File: config.mk
export PLATFORM = asap7
export DESIGN_NAME = fetch_stage
export DESIGN_NICKNAME = d
export VERILOG_FILES = /design/src/rtl/fetch_pkg.sv /design/src/rtl/fetch_queue.sv /design/src/rtl/fetch_stage.sv
export SDC_FILE = /design/constraint.sdc
export NUM_CORES = 1
export LEC_CHECK = 0
export ABC_AREA = 1
export BUFFER_PORTS_ARGS = -buffer_cell BUFx4_ASAP7_75t_R
export CORE_MARGIN = 1
export CORE_UTILIZATION = 25
export CORNER = TC
export DETAILED_ROUTE_END_ITERATION = 6
export SYNTH_ARGS = -nofsm -noshare
export SYNTH_HDL_FRONTEND = slang
export SYNTH_SLANG_ARGS = --single-unit
File: constraint.sdc
# times in ps, capacitances in fF
create_clock -name clk -period 660 [get_ports clk]
set_input_delay 33 -clock clk [delete_from_list [all_inputs] [get_ports clk]]
set_output_delay 33 -clock clk [all_outputs]
set_load 1 [all_outputs]
File: src/rtl/fetch_pkg.sv
// fetch_pkg: shared types and constants for the fetch front end.
package fetch_pkg;

   // One queued fetch result: the PC it was fetched from and the instruction word.
   typedef struct packed {
      logic [31:0] pc;
      logic [31:0] instr;
   } iq_entry_t;

   // IDLE: nothing outstanding. WAIT: response kept. WAIT_DROP: response discarded.
   typedef enum logic [1:0] {
      IDLE      = 2'd0,
      WAIT      = 2'd1,
      WAIT_DROP = 2'd2
   } fetch_state_t;

   localparam logic [3:0] FETCH_RMASK = 4'hF;

   // Saturating increment for 32-bit event counters.
   function automatic logic [31:0] sat_inc(input logic [31:0] v);
      return (v == 32'hFFFF_FFFF) ? v : v + 32'd1;
   endfunction

endpackage

File: src/rtl/fetch_queue.sv
// fetch_queue: circular FIFO of fetched instructions; flush beats push and pop.
module fetch_queue
   import fetch_pkg::*;
#(
   parameter int unsigned DEPTH = 8,
   localparam int unsigned PTR_W = $clog2(DEPTH)
) (
   input  logic             clk,
   input  logic             rst,
   input  logic             flush,
   input  logic             push,
   input  iq_entry_t        push_data,
   input  logic             pop,
   output logic             valid,
   output iq_entry_t        head,
   output logic [PTR_W:0]   count
);

   iq_entry_t        mem_q [DEPTH];
   logic [PTR_W-1:0] wr_ptr_q, rd_ptr_q;
   logic [PTR_W:0]   count_q, count_d;
   logic             full, push_ok, pop_ok;

   // Qualify push/pop against occupancy so the pointers can never pass each other.
   always_comb begin
      full    = (count_q == (PTR_W+1)'(DEPTH));
      push_ok = push && !full;
      pop_ok  = pop && (count_q != '0);
      count_d = count_q + (PTR_W+1)'(push_ok) - (PTR_W+1)'(pop_ok);
      valid   = (count_q != '0);
      head    = mem_q[rd_ptr_q];
      count   = count_q;
   end

   // Pointer and occupancy state; pointers wrap naturally at DEPTH.
   always_ff @(posedge clk) begin
      if (rst || flush) begin
         wr_ptr_q <= '0;
         rd_ptr_q <= '0;
         count_q  <= '0;
      end else begin
         if (push_ok) wr_ptr_q <= wr_ptr_q + 1'b1;
         if (pop_ok)  rd_ptr_q <= rd_ptr_q + 1'b1;
         count_q <= count_d;
      end
   end

   // Entry storage; contents are meaningless outside the valid window so no reset.
   always_ff @(posedge clk) begin
      if (push_ok && !flush) mem_q[wr_ptr_q] <= push_data;
   end

endmodule

File: src/rtl/fetch_stage.sv
// fetch_stage: sequential-PC fetch with one outstanding icache request and an
// instruction queue for decode. Optional perf counters: define FETCH_PERF_CNT_EN.
module fetch_stage
   import fetch_pkg::*;
#(
   parameter int unsigned IQ_DEPTH = 8,
   parameter logic [31:0] RESET_PC = 32'h1ECE_B000
) (
   input  logic        clk,
   input  logic        rst,
   input  logic        redirect_valid,
   input  logic [31:0] redirect_pc,
   output logic [31:0] cpu_ufp_addr,
   output logic [3:0]  cpu_ufp_rmask,
   input  logic [31:0] ufp_rdata,
   input  logic        ufp_resp,
   output logic        deq_valid,
   input  logic        deq_ready,
   output logic [31:0] deq_instr,
   output logic [31:0] deq_pc
`ifdef FETCH_PERF_CNT_EN
   ,
   output logic [31:0] perf_req_cnt,
   output logic [31:0] perf_full_cnt,
   output logic [31:0] perf_drop_cnt
`endif
);

   localparam int unsigned PTR_W = $clog2(IQ_DEPTH);

   fetch_state_t   state_q, state_d;
   logic [31:0]    fetch_pc_q, fetch_pc_d;
   logic [31:0]    pend_pc_q, pend_pc_d;
   logic [PTR_W:0] iq_count;
   iq_entry_t      iq_head, push_data;
   logic           push, pop, drop, issue, room, iq_valid;

   // Request/enqueue decisions. Pop is left out of the room check so deq_ready
   // has no combinational path to the request.
   always_comb begin
      push      = ufp_resp && (state_q == WAIT) && !redirect_valid;
      drop      = ufp_resp && ((state_q == WAIT_DROP) || ((state_q == WAIT) && redirect_valid));
      room      = (32'(iq_count) + 32'(push)) < IQ_DEPTH;
      issue     = !rst && ((state_q == IDLE) || ufp_resp) && !redirect_valid && room;
      pop       = iq_valid && deq_ready;
      push_data = '{pc: pend_pc_q, instr: ufp_rdata};
      cpu_ufp_rmask = issue ? FETCH_RMASK : 4'h0;
      cpu_ufp_addr  = issue ? fetch_pc_q : 32'h0;
      deq_valid = iq_valid;
      deq_instr = iq_head.instr;
      deq_pc    = iq_head.pc;
   end

   // Next state and PC registers; redirect takes priority over everything else.
   always_comb begin
      state_d    = state_q;
      fetch_pc_d = fetch_pc_q;
      pend_pc_d  = pend_pc_q;
      if (redirect_valid) begin
         fetch_pc_d = {redirect_pc[31:2], 2'b00};
         case (state_q)
            WAIT, WAIT_DROP: state_d = ufp_resp ? IDLE : WAIT_DROP;
            default:         state_d = IDLE;
         endcase
      end else if (issue) begin
         fetch_pc_d = fetch_pc_q + 32'd4;
         pend_pc_d  = fetch_pc_q;
         state_d    = WAIT;
      end else if (ufp_resp && (state_q != IDLE)) begin
         state_d = IDLE;
      end
   end

   // FSM and PC state; a response arriving in IDLE falls through untouched.
   always_ff @(posedge clk) begin
      if (rst) begin
         state_q    <= IDLE;
         fetch_pc_q <= RESET_PC;
         pend_pc_q  <= '0;
      end else begin
         state_q    <= state_d;
         fetch_pc_q <= fetch_pc_d;
         pend_pc_q  <= pend_pc_d;
      end
   end

   fetch_queue #(
      .DEPTH (IQ_DEPTH)
   ) u_queue (
      .clk       (clk),
      .rst       (rst),
      .flush     (redirect_valid),
      .push      (push),
      .push_data (push_data),
      .pop       (pop),
      .valid     (iq_valid),
      .head      (iq_head),
      .count     (iq_count)
   );

`ifdef FETCH_PERF_CNT_EN
   logic full_stall;

   // Cycles where the fetcher is free but the queue alone blocks the request.
   always_comb begin
      full_stall = (state_q == IDLE) && !redirect_valid && !room;
   end

   // Saturating event counters.
   always_ff @(posedge clk) begin
      if (rst) begin
         perf_req_cnt  <= '0;
         perf_full_cnt <= '0;
         perf_drop_cnt <= '0;
      end else begin
         if (issue)      perf_req_cnt  <= sat_inc(perf_req_cnt);
         if (full_stall) perf_full_cnt <= sat_inc(perf_full_cnt);
         if (drop)       perf_drop_cnt <= sat_inc(perf_drop_cnt);
      end
   end
`else
   logic unused_drop;
   always_comb unused_drop = drop;
`endif

endmodule
After elaboration in Yosys (flattened, before gate mapping)
Memory sizes are Yosys's and may differ from the RTL's. A register that Yosys moved wholly into a read port is not among the register bits.
Index checks and enable logic that the tools add are counted.
{"block": "word_totals", "register_bits": 76, "ram_bits": 512, "inputBits": 69, "wordCells": 55, "memories": 1}
{"block": "op_classes", "add_sub_neg": 6, "n_lt_le_gt_ge": 1, "eq_ne": 3, "mux": 13, "bitwise": 1, "reduce_logical": 23}
{"name": "u_queue.mem_q", "words": 8, "width": 64, "rd": 1, "rd_clocked_by_memory_dff": 1, "write_ports": 1, "line": "fetch_queue.sv:19", "rtl": "iq_entry_t mem_q [DEPTH];"}
{"cell": "32-bit two-way mux", "count": 3}
{"cell": "32-bit by 3-bit adder with 32-bit output (second input constant)", "count": 1}
{"cell": "1-bit logical AND", "count": 10}
{"cell": "2-bit two-way mux", "count": 5}
{"cell": "3-bit by 1-bit adder with 3-bit output (second input constant)", "count": 2}
{"cell": "3-bit two-way mux", "count": 2}
{"cell": "4-bit by 1-bit adder with 5-bit output", "count": 1}
{"cell": "5-bit by 4-bit less-than comparator with 1-bit output (second input constant)", "count": 1}
{"cell": "4-bit by 1-bit adder with 4-bit output", "count": 1}
{"cell": "4-bit equality test (second input constant)", "count": 1}
{"cell": "4-bit two-way mux", "count": 1}
{"cell": "2-bit nonzero test", "count": 2}
{"cell": "4-bit nonzero test", "count": 1}
{"cell": "2-bit OR reduction", "count": 2}
{"cell": "4-bit by 1-bit subtractor with 4-bit output", "count": 1}
{"cell": "1-bit zero test", "count": 3}
{"cell": "3-bit nonzero test", "count": 1}
{"cell": "2-bit by 1-bit equality test with 1-bit output (second input constant)", "count": 1}
{"cell": "2-bit equality test (second input constant)", "count": 1}
{"cell": "2-bit zero test", "count": 1}
{"cell": "1-bit logical OR", "count": 2}
{"cell": "1-bit two-way mux", "count": 2}
{"cell": "2-bit AND reduction", "count": 1}
{"cell": "1-bit inverter", "count": 1}

Logic depth before layout (Yosys ltp)
Gate-level depths: netlist (run 1).
{"block": "logic_depth", "ltp_word": 8, "ltp_mapped": 11, "mapped_depth_nobuf": 9}

Modules after synthesis
Synthesis (run 1) repeated with hierarchy kept, for this count alone.
{"block": "hier_totals", "hier_cells": 3801, "area_unflattened_um2": 476.912}
{"module": "fetch_queue", "instances": 1, "cells_each": 3309, "area_per_inst_um2": 417.834, "seq_area_each_um2": 153.090}
{"module": "fetch_stage", "instances": 1, "cells_each": 492, "area_per_inst_um2": 59.078, "seq_area_each_um2": 18.079}

Worst setup path before layout (run 1)
OpenSTA, ideal clock, no wires.
{"block": "synth_timing", "kind": "reg2reg", "from": "register fetch_pc_q[2]", "to": "register fetch_pc_q[25]", "setup_time_ps": 21.5, "arrival_time_ps": 269.4, "setup_slack_ps": 369.1, "stages_incl_launch_ff": 9, "n_path_buf": 0, "synth_period_minus_slack_ps": 290.9, "path_cell_list": "DFFHQNx1 > NOR2x2 > NAND2x2 > NOR3x1 > NAND3x1 > INVx2 > NAND2x1 > XOR2x2 > OAI21x1"}
{"block": "synth_between", "elab_chain_len": 3}
{"item": "from (decl)", "line": "fetch_stage.sv:32", "rtl": "logic [31:0] fetch_pc_q, fetch_pc_d;"}
{"item": "from (signal assigned)", "line": "fetch_stage.sv:82", "rtl": "fetch_pc_q <= fetch_pc_d;"}
{"item": "32-bit by 3-bit adder with 32-bit output", "line": "fetch_stage.sv:66", "rtl": "fetch_pc_d = fetch_pc_q + 32'd4;"}
{"item": "32-bit two-way mux", "line": "fetch_stage.sv:65", "rtl": "end else if (issue) begin"}
{"item": "32-bit two-way mux", "line": "fetch_stage.sv:59", "rtl": "if (redirect_valid) begin"}
No other way between the ends. The select of a mux whose other input is x is not followed.
A chain may end at the register's enable or synchronous reset.

==> impl_metrics.yaml, run 1 <==
run_status:
  status: "finished with violations"
  violations: "slew limit"
placement:
  numPortBuffers: 163
  gp_congestion: 0.515
  place_area_um2: 385
  detailed_place_hpwl_um: 4720
  pre_cts_slack_ps: 194
die:
  design.core.area_mm2: 0.00150
  die-area_mm2: 0.00167
  chipHeight_um: 40.8
  die_w_um: 40.8
  num_rows: 143
  initial_core_util: 0.252
  ios: 170
detailed_routing:
  drtAntennaViolNets: 0
  wire_per_inst_um: 2.45
  first_iter_violations: 544
  firstDrtPassIters: 4
  drcViolationCount: 0
  vias: 24800
  avgViaCountPerCell: 7.19
  wirelength_um: 8440
synthesis:
  ys_warn_count: 1
  async_flop_share: 0
  synthTopCellsByArea: "DFFHQNx1 (44%), AO21x1 (22%), NOR2x1 (13%)"
  avgSynthCellArea_um2: 0.130
  synth_common_cells: "AO21x1 (955), DFFHQNx1 (571), NOR2x1 (542), AO21x2 (180), BUFx2 (124)"
  seq_area_frac_synth: 0.442
  ys.flop_type: "DFFHQNx1"
  ys_ff_latch: 571
  yosys.area.top_type: "DFFHQNx1"
  ys_types: 32
  yosysMostFrequentCell: "AO21x1"
  yosysTopAreaCellShare: 0.442
  synthCells: 2900
  synthesis.area_um2: 377
worst_setup_path:
  crit_type: "reg2out"
  path_max_fanout: 155
  critPathCaptureType: "output port"
  cp.required_ps: 627
  cp.arrival_ps: 557
  cp-start-kind: "register"
  regToRegSetupSlack_ps: 228
  worstRegToRegCells: 10
layout:
  antenna_cells: 0
  multi_input_area_um2: 183
  finalInstanceArea_um2: 412
  regArea_um2: 167
  drive_gt1_frac: 0.231
  area_delta_synth_final_pct: 9.35
  fillerInstances: 6390
  nets: 3135
timing:
  setup_slack_ps: 70.5
  drv_slew: 61
  tns_ps: 0
  hold_ws_ps: 12.2
  tightest_slew_ps: 407
  setup_viol: 0
  relSlewSlack: -0.272
  skew_ps: 10.1
  rsz0062_at_grt: "false"
  finalHoldViolCount: 0
  clock.fmax_mhz: 1700
  layout_min_cycle_time_ps: 590
  post-route-period-util: 0.893
power:
  leakage_nw: 397
  vdd_drop_max_v: 0.00221
  cellPowerDensity_mw_per_mm2: 5770
global_routing:
  overflow: 0
  grt_pass1_vias: 22600
  grt_pass1_wl_um: 12700
  grt_max_degree: 156
  grt_util_all_layers: 0.0594
clock_network:
  cts_tree: "done"
  postCtsSetupBuffers: 0
  cts-resized-gates: 0
  h-tree-depth: 2
  cts_root_buf: "BUFx8"
  cts_hold_buf: 166
  cts.sinks: 571
  clk_latency_ps: 96
  path_clk_slew_ps: 16
  cts_buffers: 35
  clock_path_buffers: 3
flow_run:
  max-cap-violations: 0
min_path:
  hold_path.class: "in2reg"
  holdPathStages: 4
==> area by class of cell <==
type | count | area share
tie | 4 | 0.000425
timing repair buffer | 362 | 0.0800
clock inverter | 8 | 0.00216
tap | 358 | 0.0253
clock buffer | 50 | 0.0326
multi-input combinational | 1996 | 0.445
inverter | 95 | 0.0104
sequential | 571 | 0.404
==> per-layer routing <==
metal	global-route usage	wire, µm
M5	0.00990	171
M2	0.151	3900
M4	0.0134	519
M6	0	0
M7	0	0
M3	0.115	3850
==> final timing paths <==
path / end / from
worst max-delay path: deq_pc[6] / register
worst min-delay path: u_queue.mem_q[0][31] / ufp_rdata[31]
worst max register to register: u_queue.mem_q[7][29] / u_queue.count[2]
worst min register to register: register / u_queue.rd_ptr_q[2]
==> state kept, by name (all words and copies together), names as in the netlist, named ones only <==
name,flops
fetch_pc_q,30
u_queue.mem_q,496
state_q,2
u_queue.rd_ptr_q,3
pend_pc_q,30
u_queue.count,4
u_queue.wr_ptr_q,3
==> worst max-delay path, stage by stage, from the launching register on <==
cell and delay, ps:
DFFHQNx3 113, BUFx10 63, AO21x1 63, AO21x1 24
AO21x1 23, NAND2x1 18, BUFx4 29
==> layout by cell type (no fill, tap or decap), types with 32 or more instances in the layout <==
cell / netlist / final
AND2x2: 50 / 50
AO21x1: 955 / 955
AO21x2: 180 / 180
BUFx16f: 0 / 32
BUFx2: 124 / 169
BUFx4: 0 / 163
DFFHQNx1: 571 / 568
INVx1: 93 / 90
NAND2x1: 104 / 104
NOR2x1: 542 / 542
OA21x2: 35 / 35
==> report_power, final <==
group | total, mW | leakage, nW | internal [mW] | switching, mW
sequential | 1.15 | 123 | 1.11 | 0.0377
clock | 0.806 | 21.7 | 0.432 | 0.374
combinational | 0.418 | 252 | 0.243 | 0.175
==> logic make-up (layout without fill, tap and decap cells) <==
family	count (synthesis)	after routing	synth area share
simple gates	749	749	0.178
other cells	1	4	0.000116
xor+xnor	9	9	0.00383
flops	571	571	0.442
compound gates	1237	1237	0.304
fa+ha+maj	1	1	0.000542
buf+inv	332	515	0.0717
==> metrics by stage <==
step	utilization	cells	total power, mW
4_1_cts	0.275	3444	2.40
2_1_floorplan	-	2903	1.46
3_3_place_gp	0.257	3220	1.59
6_report	0.275	3444	2.38
5_1_grt	0.275	3444	2.45
3_5_place_dp	0.257	3220	1.59
Power figures use the tool's default switching activity.
==> run 2: changes to the inputs <==
CELL_PAD_IN_SITES_DETAIL_PLACEMENT = 1   (was default)
CELL_PAD_IN_SITES_GLOBAL_PLACEMENT = 2   (was default)
CTS_CLUSTER_SIZE = 28   (was default)
PLACE_DENSITY_LB_ADDON = 0.1   (was default)
==> run 2 against run 1 <==
Against the previous run:
- the run still ends with slew limit unresolved
- final cell count is 1.7% higher
- global-route usage is 1.2 points higher
- setup slack worse by 13 ps
- combinational power is 2% higher
- via count is 3.4% higher
- total power is 3.0% higher
- largest cell class unchanged
==> impl_metrics.yaml, run 2 (synthesis results as in run 1) <==
layout:
  layout_common_cells: "AO21x1 (955), DFFHQNx1 (568), NOR2x1 (542)"
  top_regs: "u_queue.mem_q: 496 flops, fetch_pc_q: 30 flops, pend_pc_q: 30 flops"
  area_delta_synth_final_pct: 10.8
  nets: 3190
  drive_gt1_frac: 0.246
  antenna_cells: 0
  finalInstanceArea_um2: 417
  largest_reg_flops: 496
  regMostFlops: "u_queue.mem_q"
  final_common_cell: "AO21x1"
die:
  chipHeight_um: 40.8
  num_rows: 143
  ios: 170
  die_w_um: 40.8
  design.core.area_mm2: 0.00150
  die-area_mm2: 0.00167
  initial_core_util: 0.252
detailed_routing:
  drtAntennaViolNets: 0
  first_iter_violations: 439
  vias: 25600
  route.m3.wl_um: 4770
  wire_per_inst_um: 2.86
  wirelength_m2_um: 4610
  avgViaCountPerCell: 7.32
  drcViolationCount: 0
  wl_m4_um: 459
  wirelength_um: 10000
  firstDrtPassIters: 4
worst_setup_path:
  regToRegSetupSlack_ps: 215
  crit_type: "reg2out"
  critPathCaptureType: "output port"
  cp-start-kind: "register"
  reg2reg_from: "u_queue.count[2]"
  cp.arrival_ps: 569
  cp-endpoint: "deq_instr[17]"
  cp.required_ps: 627
  worstRegToRegCells: 9
  path_max_fanout: 136
  r2r_end: "u_queue.mem_q[1][57]"
global_routing:
  grt_max_degree: 137
  grt_pass1_vias: 25700
  grt_pass1_wl_um: 14900
  overflow: 0
  grt_util_all_layers: 0.0711
placement:
  detailed_place_hpwl_um: 5590
  numPortBuffers: 163
  pre_cts_slack_ps: 189
  place_area_um2: 386
  gp_congestion: 0.520
clock_network:
  cts_root_buf: "BUFx8"
  clock_path_buffers: 3
  path_clk_slew_ps: 16
  clk_latency_ps: 99
  cts-resized-gates: 0
  h-tree-depth: 2
  cts_tree: "done"
  cts.sinks: 571
  cts_buffers: 37
timing:
  skew_ps: 9.18
  post-route-period-util: 0.913
  layout_min_cycle_time_ps: 602
  relSlewSlack: -0.0136
  drv_slew: 18
  setup_viol: 0
  clock.fmax_mhz: 1660
  tns_ps: 0
  tightest_slew_ps: 324
  setup_slack_ps: 57.6
  finalHoldViolCount: 0
  rsz0062_at_grt: "false"
power:
  leakage_nw: 406
  vdd_drop_max_v: 0.00192
  cellPowerDensity_mw_per_mm2: 5860
  total_power_mw: 2.45
flow_run:
  max-cap-violations: 0
run_status:
  status: "finished with violations"
  violations: "slew limit"
min_path:
  hold_path.class: "in2reg"
[run 2: cell types whose count changed in the layout (fill, tap and decap cells not counted), sizes merged]
cell	change
CKINVDC	-1
BUF	+61
INV	-1
[run 2: timing repair]
item | CTS | global route
setup buffers | 0 | 0
hold endpoints to repair | 292 | 0
hold buffers | 215 | 0
[run 2: worst max-delay path, stage by stage (launching register included)]
cell	delay, ps
DFFHQNx3	96
BUFx10	54
BUFx3	94
AO21x1	34
AO21x1	22
AO21x1	23
NAND2x1	17
BUFx4	27
[run 2: through the flow]
step / std cells / util / hold slack, ps
global placement: 3224 / 0.258 / 63.9
finish: 3503 / 0.279 / 11.0
floorplan: 2903 / - / 39.9
detailed placement: 3224 / 0.258 / 64.5
global route: 3503 / 0.279 / 1.28
CTS: 3503 / 0.279 / 0.0200
[run 2: worst min path at each step]
stage | start | endpoint | slack (ps) | cells past startpoint
after CTS | redirect_pc[2] | fetch_pc_q[2] | 0.02 | 5
after detailed placement | u_queue.rd_ptr_q[2] | register | 65 | 2
after global placement | u_queue.rd_ptr_q[2] | register | 64 | 2
final | ufp_rdata[26] | u_queue.mem_q[0][26] | 11 | 4
after floorplan | redirect_pc[30] | fetch_pc_q[30] | 40 | 2
after global routing | ufp_rdata[28] | u_queue.mem_q[6][28] | 1 | 4
[run 2: cell type report]
class / count / area, µm²
Tie cell: 4 / 0.175
Multi-Input combinational cell: 1996 / 183
Clock buffer: 58 / 15.0
Sequential cell: 571 / 167
Timing Repair Buffer: 415 / 37.3
Fill cell: 7633 / 1080
Clock inverter: 6 / 0.598
Tap cell: 358 / 10.4
Inverter: 95 / 4.29
[run 2: power by group]
part	leakage (nW)	switching [mW]	internal, mW
Sequential	123	0.0383	1.12
Combinational	259	0.179	0.248
Clock	23.8	0.390	0.477
[run 2: per-layer routing]
metal,GRT usage,part of all wire,vias up
M6,0,0.00060,2
M3,0.147,0.48,709
M7,0,0,-
M5,0.00947,0.017,3
M4,0.0160,0.046,134
M1,-,-,10100
M2,0.172,0.46,14600
==> run 3: changes to the inputs <==
clock period = 579 ps   (was 660 ps; I/O delays follow)
==> run 3 against run 2 <==
Against the previous run:
- first-iteration DRC count rose by 5.0%
- critical path depth did not move
- the run now ends clean
- via count about the same
- clock skew about the same
- sequential share of layout area decreased by 0.41 points
- final cell count increased by 1.1%
- wire length grew 0.15%
- sequential power is 14% higher
- non-clock buffer count increased by 31
==> impl_metrics.yaml, run 3 (synthesis results as in run 1) <==
clock_network:
  path_clk_slew_ps: 16
  postCtsSetupBuffers: 0
  cts_buffers: 38
  cts_tree: "done"
  cts.sinks: 571
  cts-resized-gates: 0
  cts_root_buf: "BUFx8"
  clk_latency_ps: 98
  h-tree-depth: 2
  clock_path_buffers: 3
power:
  cellPowerDensity_mw_per_mm2: 6770
  clkPwrFrac: 0.367
  vdd_drop_max_v: 0.00208
  p_comb_frac: 0.172
  power_switching_mw: 0.712
  p_seq_frac: 0.460
  p_int_mw: 2.14
  leakage_nw: 413
  p_sw_frac: 0.250
die:
  ios: 170
  num_rows: 143
  design.core.area_mm2: 0.00150
  chipHeight_um: 40.8
  die_w_um: 40.8
  initial_core_util: 0.252
  die-area_mm2: 0.00167
global_routing:
  grt_pass1_vias: 25500
  grt_pass1_wl_um: 14900
  grt_max_degree: 126
  grtUsagem2: 0.177
  grt_busiest_layer: "M2"
  use_m3: 0.144
  grtUsagem4: 0.0151
  overflow: 0
  grt_util_all_layers: 0.0713
worst_setup_path:
  cp.required_ps: 550
  regToRegSetupSlack_ps: 157
  slowest_delay_ps: 94
  cp-start-kind: "register"
  r2r_end: "u_queue.mem_q[7][30]"
  cp.depth: 7
  crit_type: "reg2out"
  cp-endpoint: "deq_pc[19]"
  critPathCaptureType: "output port"
  crit_path_frequent_cell: "AO21x1"
  cp.arrival_ps: 481
  worstRegToRegCells: 10
  path_max_fanout: 59
  cpMaxStageDelayCell: "DFFHQNx3"
  reg2reg_from: "state_q[0]"
  crit_buf_inv: 3
  cp_top_family: "buffers and inverters"
  crit_chain: "INVx4 > BUFx10 > AO21x1 > AO21x1 > AO21x1 > NAND2x1 > BUFx4"
detailed_routing:
  first_iter_violations: 461
  drcViolationCount: 0
  firstDrtPassIters: 4
  vias: 25600
  wire_per_inst_um: 2.83
  drtAntennaViolNets: 0
  avgViaCountPerCell: 7.24
  wirelength_um: 10000
layout:
  area_delta_synth_final_pct: 12.0
  final_common_cell: "AO21x1"
  nets: 3222
  top_regs: "u_queue.mem_q: 496 flops, fetch_pc_q: 30 flops, pend_pc_q: 30 flops"
  drive_gt1_frac: 0.255
  antenna_cells: 0
  layout_common_cells: "AO21x1 (955), DFFHQNx1 (568), NOR2x1 (542)"
  regMostFlops: "u_queue.mem_q"
  largest_reg_flops: 496
timing:
  drv_slew: 0
  hold_ws_ps: 11.5
  skew_ps: 9.22
  layout_min_cycle_time_ps: 510
  tightest_slew_ps: 214
  setup_viol: 0
  clock.fmax_mhz: 1960
  post-route-period-util: 0.880
  relSlewSlack: 0.333
  rsz0062_at_grt: "false"
  tns_ps: 0
  finalHoldViolCount: 0
placement:
  gp_congestion: 0.529
  numPortBuffers: 163
  detailed_place_hpwl_um: 5930
min_path:
  hold_path.class: "in2reg"
flow_run:
  max-cap-violations: 0
run_status:
  status: "complete, no violations"
==> run 3: cell count changes in the layout (fill, tap and decap cells not counted) <==
cell          before  now
BUFx16f           34   36
BUFx2            219  233
BUFx3             17   26
BUFx4f             7    5
BUFx6f            10   19
CKINVDCx5p33       0    1
INVx13             0    1
INVx5              0    4
INVx8              1    0
==> run 3: repair_timing <==
item	CTS	global route
hold buffers	231	0
endpoints found under the setup margin	0	0
hold endpoints to repair	294	0
==> run 3: how the worst min path moves through the flow <==
stage                                from              endpoint  slack (ps)  depth (start not counted)
after floorplan           redirect_pc[30]        fetch_pc_q[30]          36                          2
after global placement     redirect_pc[7]         fetch_pc_q[7]          63                          3
after detailed placement   redirect_pc[7]         fetch_pc_q[7]          63                          3
after CTS                       deq_ready      u_queue.count[0]         0.1                          7
after global routing        ufp_rdata[22]  u_queue.mem_q[7][22]           3                          4
final                       ufp_rdata[27]  u_queue.mem_q[4][27]          11                          4
==> run 3: final cells by class <==
type | count | area, µm²
Fill cell | 7636 | 1080
Multi-Input combinational cell | 1996 | 183
Sequential cell | 571 | 167
Timing Repair Buffer | 446 | 39.9
Clock buffer | 59 | 15.9
Tap cell | 358 | 10.4
Inverter | 95 | 4.29
Clock inverter | 11 | 1.40
Tie cell | 4 | 0.175
==> run 3: power groups by stage <==
stage	logic (mW)	clock network, mW	registers (mW)
3_3_place_gp	0.468	0	1.35
4_1_cts	0.504	1.07	1.31
6_report	0.492	1.05	1.31
3_5_place_dp	0.470	0	1.35
5_1_grt	0.525	1.11	1.31
2_1_floorplan	0.315	0	1.35
==> run 3: layer usage <==
layer,share of wire,vias up,routed length (µm)
M2,0.46,14500,4630
M3,0.47,787,4720
M5,0.015,0,153
M6,0,0,0
M7,0,-,0
M1,-,10200,-
M4,0.052,125,518
==> run 3: worst register-to-register path, stage delays in order, from the launching register on <==
cell      delay [ps]
DFFHQNx1          71
NOR2x2            22
NAND2x1           26
AOI21x1           20
INVx2             23
NOR2x2            22
NAND2x2           22
NOR2x2            41
BUFx3             68
NOR2x1            66
AO21x1            21
==> run 3: per-stage QoR <==
step,utilization,worst slack [ps],total power [mW],area (µm²),instances
floorplan,-,288,1.66,377,2903
global placement,0.259,147,1.82,388,3239
detailed placement,0.259,141,1.82,388,3239
CTS,0.282,49.9,2.89,422,3540
global route,0.282,31.5,2.95,422,3540
finish,0.282,69.5,2.85,422,3540
